**config.mk**
```make
export PLATFORM = ihp-sg13g2
export DESIGN_NAME = wrapper_result_collector_flat
export DESIGN_NICKNAME = d
export VERILOG_FILES = /design/src/rtl/wrapper_result_collector_if.sv /design/src/rtl/wrapper_result_collector.sv /design/src/flat_wrapper.sv
export SDC_FILE = /design/constraint.sdc
export NUM_CORES = 1
export LEC_CHECK = 0
export ABC_CLOCK_PERIOD_IN_PS = 2490
export BUFFER_PORTS_ARGS = -buffer_cell sg13g2_buf_2
export CORE_ASPECT_RATIO = 0.75
export CORE_MARGIN = 18
export CORE_UTILIZATION = 64
export CTS_CLUSTER_DIAMETER = 60
export CTS_CLUSTER_SIZE = 4
export DETAILED_ROUTE_END_ITERATION = 6
export PLACE_DENSITY = 0.89
export REMOVE_ABC_BUFFERS = 1
export SYNTH_ARGS = -nofsm -noshare
export SYNTH_HDL_FRONTEND = slang
export SYNTH_SLANG_ARGS = --single-unit
```
**constraint.sdc**
```tcl
create_clock -name clk -period 2.49 [get_ports clk]
set_input_delay 0.249 -clock clk [delete_from_list [all_inputs] [get_ports clk]]
set_output_delay 0.249 -clock clk [all_outputs]
set_load 0.03 [all_outputs]
```
**src/rtl/wrapper_result_collector_if.sv**
```systemverilog
// -----------------------------------------------------------------------------
// wrapper_result_collector_if
// Purpose : start/done/read handshake bundle between the host-side result
//           collector (master) and the engine wrapper (slave).
// Signals :
//   start      master -> slave   one-cycle start pulse
//   read       master -> slave   read handshake, held for a fixed number of cycles
//   ready      slave  -> master  wrapper idle / FIFO empty
//   done       slave  -> master  wrapper has a result word available
//   fifo_data  slave  -> master  wrapper FIFO output word (DW bits)
// -----------------------------------------------------------------------------
interface wrapper_result_collector_if #(
    parameter int DW = 8
) ();
    logic          start;
    logic          read;
    logic          ready;
    logic          done;
    logic [DW-1:0] fifo_data;

    modport master (
        output start,
        output read,
        input  ready,
        input  done,
        input  fifo_data
    );

    modport slave (
        input  start,
        input  read,
        output ready,
        output done,
        output fifo_data
    );
endinterface

```
**src/rtl/wrapper_result_collector.sv**
```systemverilog
// -----------------------------------------------------------------------------
// wrapper_result_collector
// Purpose : Host-side master for the engine wrapper. A go request (accepted only
//           while idle and the wrapper is ready) pulses start, waits for done,
//           then drains every result word through the read handshake into a
//           local buffer. When the wrapper returns to ready, complete pulses.
// Ports   :
//   clk, rst     clock (rising edge), asynchronous active-high reset
//   wr           wrapper handshake bundle (master modport): start, read out;
//                ready, done, fifo_data in
//   go           session request, sampled only in IDLE
//   rd_idx       host index into the local buffer
//   busy         high in every state except IDLE
//   complete     one-cycle pulse at the end of a session
//   count        words stored this session, saturates at DEPTH
//   overflow     sticky: a word arrived while the buffer was full
//   rd_data      buffer[rd_idx], combinational
//   checksum     running sum of all captured words (mod 2^DW)
// Build option:
//   CHECKSUM_EN  when defined, checksum accumulates every captured word
//                (including discarded overflow words); otherwise it is tied to 0.
// -----------------------------------------------------------------------------
module wrapper_result_collector #(
    parameter int DW          = 8,
    parameter int DEPTH       = 16,
    parameter int HOLD_CYCLES = 3
) (
    input  logic                       clk,
    input  logic                       rst,
    wrapper_result_collector_if.master wr,
    input  logic                       go,
    input  logic [$clog2(DEPTH)-1:0]   rd_idx,
    output logic                       busy,
    output logic                       complete,
    output logic [$clog2(DEPTH):0]     count,
    output logic                       overflow,
    output logic [DW-1:0]              rd_data,
    output logic [DW-1:0]              checksum
);

    localparam int AW = $clog2(DEPTH);
    localparam int CW = AW + 1;
    localparam int HW = (HOLD_CYCLES > 1) ? $clog2(HOLD_CYCLES) : 1;

    localparam logic [CW-1:0] DEPTH_C   = CW'(DEPTH);
    localparam logic [HW-1:0] HOLD_LAST = HW'(HOLD_CYCLES - 1);

    typedef enum logic [2:0] {
        IDLE,
        START,
        RUN,
        REQ,
        RELEASE,
        DRAIN,
        FINISH
    } state_t;

    state_t          state;
    state_t          state_nxt;
    logic [HW-1:0]   hold_cnt;
    logic [DW-1:0]   buffer [DEPTH];
    logic            accept;
    logic            capture;
    logic            buf_full;

    // Saturating increment: count never wraps past DEPTH.
    function automatic logic [CW-1:0] sat_inc(input logic [CW-1:0] v);
        return (v == DEPTH_C) ? v : v + CW'(1);
    endfunction

    // Modular accumulate for the checksum.
    function automatic logic [DW-1:0] wrap_add(input logic [DW-1:0] a,
                                               input logic [DW-1:0] b);
        return a + b;
    endfunction

    assign accept   = (state == IDLE) && go && wr.ready;
    assign capture  = (state == REQ) && (hold_cnt == HOLD_LAST);
    assign buf_full = (count == DEPTH_C);

    always_ff @(posedge clk or posedge rst) begin
        if (rst) begin
            state <= IDLE;
        end else begin
            state <= state_nxt;
        end
    end

    // Moore outputs decoded from the registered state, so an asynchronous
    // reset drops start and read immediately.
    always_comb begin
        state_nxt = state;
        wr.start  = 1'b0;
        wr.read   = 1'b0;
        complete  = 1'b0;
        busy      = (state != IDLE);
        unique case (state)
            IDLE: begin
                if (go && wr.ready) state_nxt = START;
            end
            START: begin
                wr.start  = 1'b1;
                state_nxt = RUN;
            end
            RUN, DRAIN: begin
                // done wins over ready; ready with no done in RUN is the
                // zero-word session.
                if (wr.done)       state_nxt = REQ;
                else if (wr.ready) state_nxt = FINISH;
            end
            REQ: begin
                wr.read = 1'b1;
                if (hold_cnt == HOLD_LAST) state_nxt = RELEASE;
            end
            RELEASE: begin
                state_nxt = DRAIN;
            end
            FINISH: begin
                complete  = 1'b1;
                state_nxt = IDLE;
            end
            default: begin
                state_nxt = IDLE;
            end
        endcase
    end

    // Hold counter: 0..HOLD_CYCLES-1 while in REQ, cleared everywhere else.
    always_ff @(posedge clk or posedge rst) begin
        if (rst) begin
            hold_cnt <= '0;
        end else if ((state == REQ) && !capture) begin
            hold_cnt <= hold_cnt + HW'(1);
        end else begin
            hold_cnt <= '0;
        end
    end

    // Session bookkeeping: cleared on an accepted go, held after FINISH.
    always_ff @(posedge clk or posedge rst) begin
        if (rst) begin
            count    <= '0;
            overflow <= 1'b0;
        end else if (accept) begin
            count    <= '0;
            overflow <= 1'b0;
        end else if (capture) begin
            count <= sat_inc(count);
            if (buf_full) overflow <= 1'b1;
        end
    end

    // Buffer storage is data only and is deliberately left unreset.
    always_ff @(posedge clk) begin
        if (capture && !buf_full) begin
            buffer[count[AW-1:0]] <= wr.fifo_data;
        end
    end

    assign rd_data = buffer[rd_idx];

`ifdef CHECKSUM_EN
    logic [DW-1:0] sum;

    // Discarded overflow words still contribute to the sum.
    always_ff @(posedge clk or posedge rst) begin
        if (rst) begin
            sum <= '0;
        end else if (accept) begin
            sum <= '0;
        end else if (capture) begin
            sum <= wrap_add(sum, wr.fifo_data);
        end
    end

    assign checksum = sum;
`else
    assign checksum = '0;
`endif

endmodule

```
**src/flat_wrapper.sv**
```systemverilog
// flat-port wrapper written by rule: the top's interface ports become plain ports
module wrapper_result_collector_flat 
#(
    parameter int DW          = 8,
    parameter int DEPTH       = 16,
    parameter int HOLD_CYCLES = 3
)
  (clk, rst, go, rd_idx, busy, complete, count, overflow, rd_data, checksum, wr_start, wr_read, wr_ready, wr_done, wr_fifo_data);
  wrapper_result_collector_if #(.DW(DW)) wr_i ();
  input  logic clk;
  input  logic rst;
  input  logic go;
  input  logic [$clog2(DEPTH)-1:0] rd_idx;
  output logic busy;
  output logic complete;
  output logic [$clog2(DEPTH):0] count;
  output logic overflow;
  output logic [DW-1:0] rd_data;
  output logic [DW-1:0] checksum;
  output wire logic [$bits(wr_i.start)-1:0] wr_start;
  output wire logic [$bits(wr_i.read)-1:0] wr_read;
  input wire logic [$bits(wr_i.ready)-1:0] wr_ready;
  input wire logic [$bits(wr_i.done)-1:0] wr_done;
  input wire logic [$bits(wr_i.fifo_data)-1:0] wr_fifo_data;
  assign wr_start = wr_i.start;
  assign wr_read = wr_i.read;
  assign wr_i.ready = wr_ready;
  assign wr_i.done = wr_done;
  assign wr_i.fifo_data = wr_fifo_data;
  wrapper_result_collector #(.DW(DW), .DEPTH(DEPTH), .HOLD_CYCLES(HOLD_CYCLES)) u_core (.clk(clk), .rst(rst), .wr(wr_i), .go(go), .rd_idx(rd_idx), .busy(busy), .complete(complete), .count(count), .overflow(overflow), .rd_data(rd_data), .checksum(checksum));
endmodule
```
==> results of run 1 <==
==> cell type report <==
type,instances,area share
Sequential cell,139,0.469
Multi-Input combinational cell,258,0.312
Clock buffer,49,0.104
Tie cell,136,0.0680
Timing Repair Buffer,70,0.0392
Clock inverter,11,0.00412
Inverter,10,0.00375
==> through the flow <==
stage | cells | power, mW | setup WS [ps] | util
global placement | 613 | 5.16 | 876 | 0.698
detailed placement | 613 | 5.23 | 842 | 0.698
floorplan | 543 | 4.86 | 780 | -
CTS | 673 | 7.97 | 824 | 0.782
finish | 673 | 7.98 | 789 | 0.782
global route | 673 | 8.24 | 757 | 0.782
==> routing by layer <==
metal   up-vias  global-route usage  share of wire
Metal5        -                   0              0
Metal4        0                   0          0.019
Metal3       85               0.142           0.43
Metal2     1891               0.250           0.55
Metal1     2092                   -              -
==> state kept, by name (all words and copies together), names as in the netlist <==
register / flops
u_core.buffer: 128
u_core.count: 5
u_core.hold_cnt: 2
u_core.overflow: 1
u_core.state: 3
==> power by group through the flow <==
stage	combinational (mW)	clock, mW	sequential, mW
after CTS	1.07	2.74	4.16
final	1.08	2.73	4.16
after floorplan	0.726	0	4.14
after global placement	1.01	0	4.15
after global routing	1.16	2.86	4.22
after detailed placement	1.05	0	4.18
==> logic make-up (layout without fill, tap and decap cells) <==
group,Yosys count,count (layout)
compound gates,29,29
buf+inv,70,140
mux,161,161
simple gates,64,64
other cells,2,136
flops,139,139
xor+xnor,4,4
==> cells in the mapped netlist (all sizes together) <==
cell / n / area, um^2
nand2: 15 / 109
inv: 10 / 54.4
nand4: 2 / 21.8
nor4: 2 / 32.7
a22oi: 17 / 184
o21ai: 6 / 54.4
dfrbpq: 139 / 6810
nor2b: 4 / 39.9
mux2: 129 / 2340
or3: 2 / 29.0
nand2b: 4 / 36.3
tielo: 1 / 7.26
nor2: 15 / 120
xnor2: 4 / 58.1
mux4: 32 / 1220
and4: 1 / 14.5
nand3: 2 / 18.1
and3: 2 / 25.4
buf: 60 / 686
or4: 2 / 30.8
a21oi: 6 / 54.4
and2: 2 / 18.1
nor3: 9 / 103
tiehi: 1 / 7.26
nand3b: 2 / 25.4
==> worst paths after layout <==
check / end / cells past startpoint
max in group asynchronous: u_core.state[2] / 3
max reg2reg: u_core.buffer[14][4] / 4
min reg2reg: u_core.hold_cnt[0] / 1
min: u_core.buffer[2][6] / 2
min in group asynchronous: u_core.count[4] / 2
max: rd_data[0] / 6
==> impl_metrics.ini, run 1 <==
[layout]
layout_commonest_cell = dfrbpq_1
seqCellArea_um2 = 6810
multi_input_area_um2 = 4540
most-common-layout-cells = dfrbpq_1, mux2_1, tiehi, buf_1, buf_2
antenna-diode-count = 0
drive_gt1_frac = 0.140
area_growth_pct = 20.0
layout.nets = 681
final_area_um2 = 14500
fill_cells = 627

[worst_setup_path]
crit_fanout = 8
crit_family = buffers and inverters
r2r-start = u_core.state[0]
regToRegSetupSlack_ps = 860
worstPathRequired_ps = 2240
worst-path-buf-inv = 3
slowest_stage = buf_1
crit_type = primary input to primary output
cp_common_cell = buf_2
cp-startpoint = rd_idx[2]
worst_ep_arrival_time_ps = 1450
endpoint_kind = primary output
cp_cell_sequence = buf_2, buf_1, mux4_1, a22oi_1, nand2_1, buf_2
max_stage_delay_ps = 370
start_kind = primary input

[clock_tree]
clk_pin_slew_worst_paths_ps = 30
cts.sinks = 139
cts_resized = 0
cts_setup_buffers = 0
clk_latency_ps = 370
clockBufferDepth = 3
cts_buffers = 49
cts_root_buf = buf_8
holdBufCountCts = 0
htreeDepth = 5
cts_tree = done

[timing]
finalCritPeriodShare = 0.683
rsz0062_at_grt = no
timing.fmax_ghz = 0.588
setup_tns_ps = 0
fin_skew_ps = 10.4
tightest_slew_ps = 642
finalHoldViolCount = 0
slew_headroom = 0.744
timing.hold.ws_ps = 79.6
drv_fanout = 1
slew_viol_final = 0
setup_viol = 0
layout_min_cycle_time_ps = 1700

[synth]
ys_types = 34
ys_seq_area_frac = 0.563
synth_compound_area_frac = 0.0242
netlist_instances = 469
avgSynthCellArea_um2 = 25.8
yosys.area_share.simple = 0.0516
yosysWarnings = 1
yosys-mux-area-fraction = 0.294
synth_comb_area_leader = multiplexers
synth_seq_cells = 139
synth-xor-area-share = 0.00480
syn-cell-area_um2 = 12100

[placement]
placed_area_um2 = 13000
io_buffers = 34
place.gp.congestion = 0.461
dpl.hpwl_um = 14700

[worst_hold_path]
min_from = wr_fifo_data[6]
hp-class = primary input to flip-flop

[run_status]
status = finished, violations left
violations = max-fanout violations

[job]
maxCapViolations = 0

[floorplanning]
floorplan.initialDensity = 0.652
die_area_um2 = 30200
num_io_pins = 43
die_x_um = 195
dieHeight_um = 155
core_area_um2 = 18600
rows = 31
tap_cells = 0

[drt]
vias = 4068
vias_per_cell = 6.04
metal2_length_um = 11500
dr.pass1.iters = 4
drt_iter0_drc = 183
wl_metal4_um = 399
drt-total-wl_um = 20700
drc = 0
ant_nets = 0
wire_per_inst_um = 30.8
route.metal3.wl_um = 8830

[pwr]
switching_share = 0.199
clkPwrFrac = 0.343
p_int_mw = 6.39
p_comb_frac = 0.135
p_sw_mw = 1.59
ir_drop_v = 0.00678
p_leak_nw = 375
powerDensity_nw_per_um2 = 549
seq_power_share = 0.522

[grt]
first_global_vias = 4384
overflow = 0
track_usage = 0.0945
grt_max_degree = 17
grt_pass1_wl_um = 31700
antenna_found_initial = 0
Note: power is estimated with default switching activity, not from simulation.
==> run 2, diff against run 1 <==
- ABC_CLOCK_PERIOD_IN_PS: 2490 -> 1600
- CORE_UTILIZATION: 64 -> 60
- PLACE_DENSITY: 0.89 -> 0.84
- clock period: 2.49 -> 1.6 ns (I/O delays scaled with it)
==> impl_metrics.ini, run 2 (synthesis results as in run 1) <==
[drt]
dr.pass1.iters = 4
route.metal3.wl_um = 9290
drt_iter0_drc = 174
wire_per_inst_um = 30.5
vias_per_cell = 5.94
wl_metal4_um = 211
drc = 0
ant_nets = 0
metal2_length_um = 11500
vias = 4086
drt-total-wl_um = 21000

[timing]
slew_headroom = 0.827
timing.hold.ws_ps = 24.2
tightest_slew_ps = 433
rsz0062_at_grt = no
layout_setup_ws_ps = 169
finalCritPeriodShare = 0.895
slew_viol_final = 0
finalHoldViolCount = 0
setup_tns_ps = 0
layout_min_cycle_time_ps = 1430
drv_fanout = 1
setup_viol = 0
fin_skew_ps = 16.0
timing.fmax_ghz = 0.699

[layout]
drive_gt1_frac = 0.163
final_util = 0.745
antenna-diode-count = 0
layout_commonest_cell = dfrbpq_1
area_growth_pct = 21.9
layout.nets = 696
largest_reg_flops = 128
most-common-layout-cells = dfrbpq_1, mux2_1, tiehi, buf_2, buf_8

[pwr]
powerDensity_nw_per_um2 = 842
total_power_mw = 12.4
p_leak_nw = 434
ir_drop_v = 0.00821

[worst_setup_path]
cp_cell_sequence = nand2b_1, or4_2, or4_1, mux2_1
slowest_stage = or4_1
endpoint_kind = flip-flop
worst-path-buf-inv = 0
worstPathRequired_ps = 1840
crit_fanout = 8
crit_type = flip-flop to flip-flop
start_kind = flip-flop
crit_family = simple AND/OR/NAND/NOR gates
worst_ep_arrival_time_ps = 1670
max_stage_delay_ps = 340

[clock_tree]
clk_latency_ps = 370
cts_root_buf = buf_8
cts_tree = done
clk_pin_slew_worst_paths_ps = 30
cts.sinks = 139
clockBufferDepth = 3
htreeDepth = 5
cts_buffers = 49

[floorplanning]
num_io_pins = 43
die_area_um2 = 31800
core_area_um2 = 19800
floorplan.initialDensity = 0.611
tap_cells = 0
rows = 32
die_x_um = 200
dieHeight_um = 159

[grt]
grt_pass1_wl_um = 32700
first_global_vias = 4576
track_usage = 0.0903
use_metal4 = 0
antenna_found_initial = 0
grt_use_metal2 = 0.220
overflow = 0
grt_max_degree = 17
globalRoutemetal3Util = 0.148
grt-busiest-layer = Metal2

[run_status]
violations = max-fanout violations
status = finished, violations left

[placement]
dpl.hpwl_um = 14800
pre_cts_ws_ps = 133
place.gp.congestion = 0.465
io_buffers = 34

[worst_hold_path]
hp-class = primary input to flip-flop

[job]
maxCapViolations = 0
==> run 2: changes by cell type in the layout (fill, tap and decap cells not counted) <==
| cell | before | now |
|---|---|---|
| buf_1 | 36 | 31 |
| buf_2 | 34 | 46 |
| dlygate4sd3_1 | 0 | 2 |
| buf_4 | 0 | 2 |
| buf_8 | 33 | 37 |
==> run 2: per-layer routing <==
| layer | vias up | share of wire |
|---|---|---|
| Metal5 | - | 0 |
| Metal4 | 0 | 0.010 |
| Metal3 | 45 | 0.44 |
| Metal2 | 1922 | 0.55 |
| Metal1 | 2119 | - |
==> run 2: cell type report <==
cell class / count / area (um^2)
Tie cell: 136 / 987
Fill cell: 759 / 5050
Multi-Input combinational cell: 258 / 4540
Clock buffer: 49 / 1500
Clock inverter: 11 / 59.9
Timing Repair Buffer: 85 / 798
Sequential cell: 139 / 6810
Inverter: 10 / 54.4
==> run 2: path summary, 6_finish.rpt <==
check | cells past startpoint | end | slack (ps) | start
max reg2reg | 4 | u_core.buffer[0][3] | 170 | u_core.hold_cnt[1]
max in group asynchronous | 3 | u_core.count[3] | 1250 | rst
min reg2reg | 1 | u_core.hold_cnt[0] | 270 | u_core.hold_cnt[0]
min | 2 | u_core.buffer[2][1] | 20 | wr_fifo_data[1]
min in group asynchronous | 2 | u_core.count[4] | 70 | rst
max | 4 | u_core.buffer[0][3] | 170 | u_core.hold_cnt[1]
==> run 2: where the power goes <==
| group | internal, mW | switching [mW] | total [mW] |
|---|---|---|---|
| Combinational | 0.918 | 0.803 | 1.72 |
| Clock | 2.98 | 1.25 | 4.23 |
| Sequential | 6.07 | 0.397 | 6.47 |
==> run 2: what timing repair did <==
item                                   4_1_cts  5_1_grt
hold buffers                                 1        1
endpoints found under the hold margin        1        1
gates resized for setup                      0        0
setup endpoints to repair                    0        8
setup buffers                                0        1
==> run 2: per-stage QoR <==
stage          std cells  area, um^2
3_5_place_dp         625       13100
4_1_cts              686       14700
3_3_place_gp         625       13100
2_1_floorplan        543       12400
5_1_grt              688       14700
6_report             688       14700
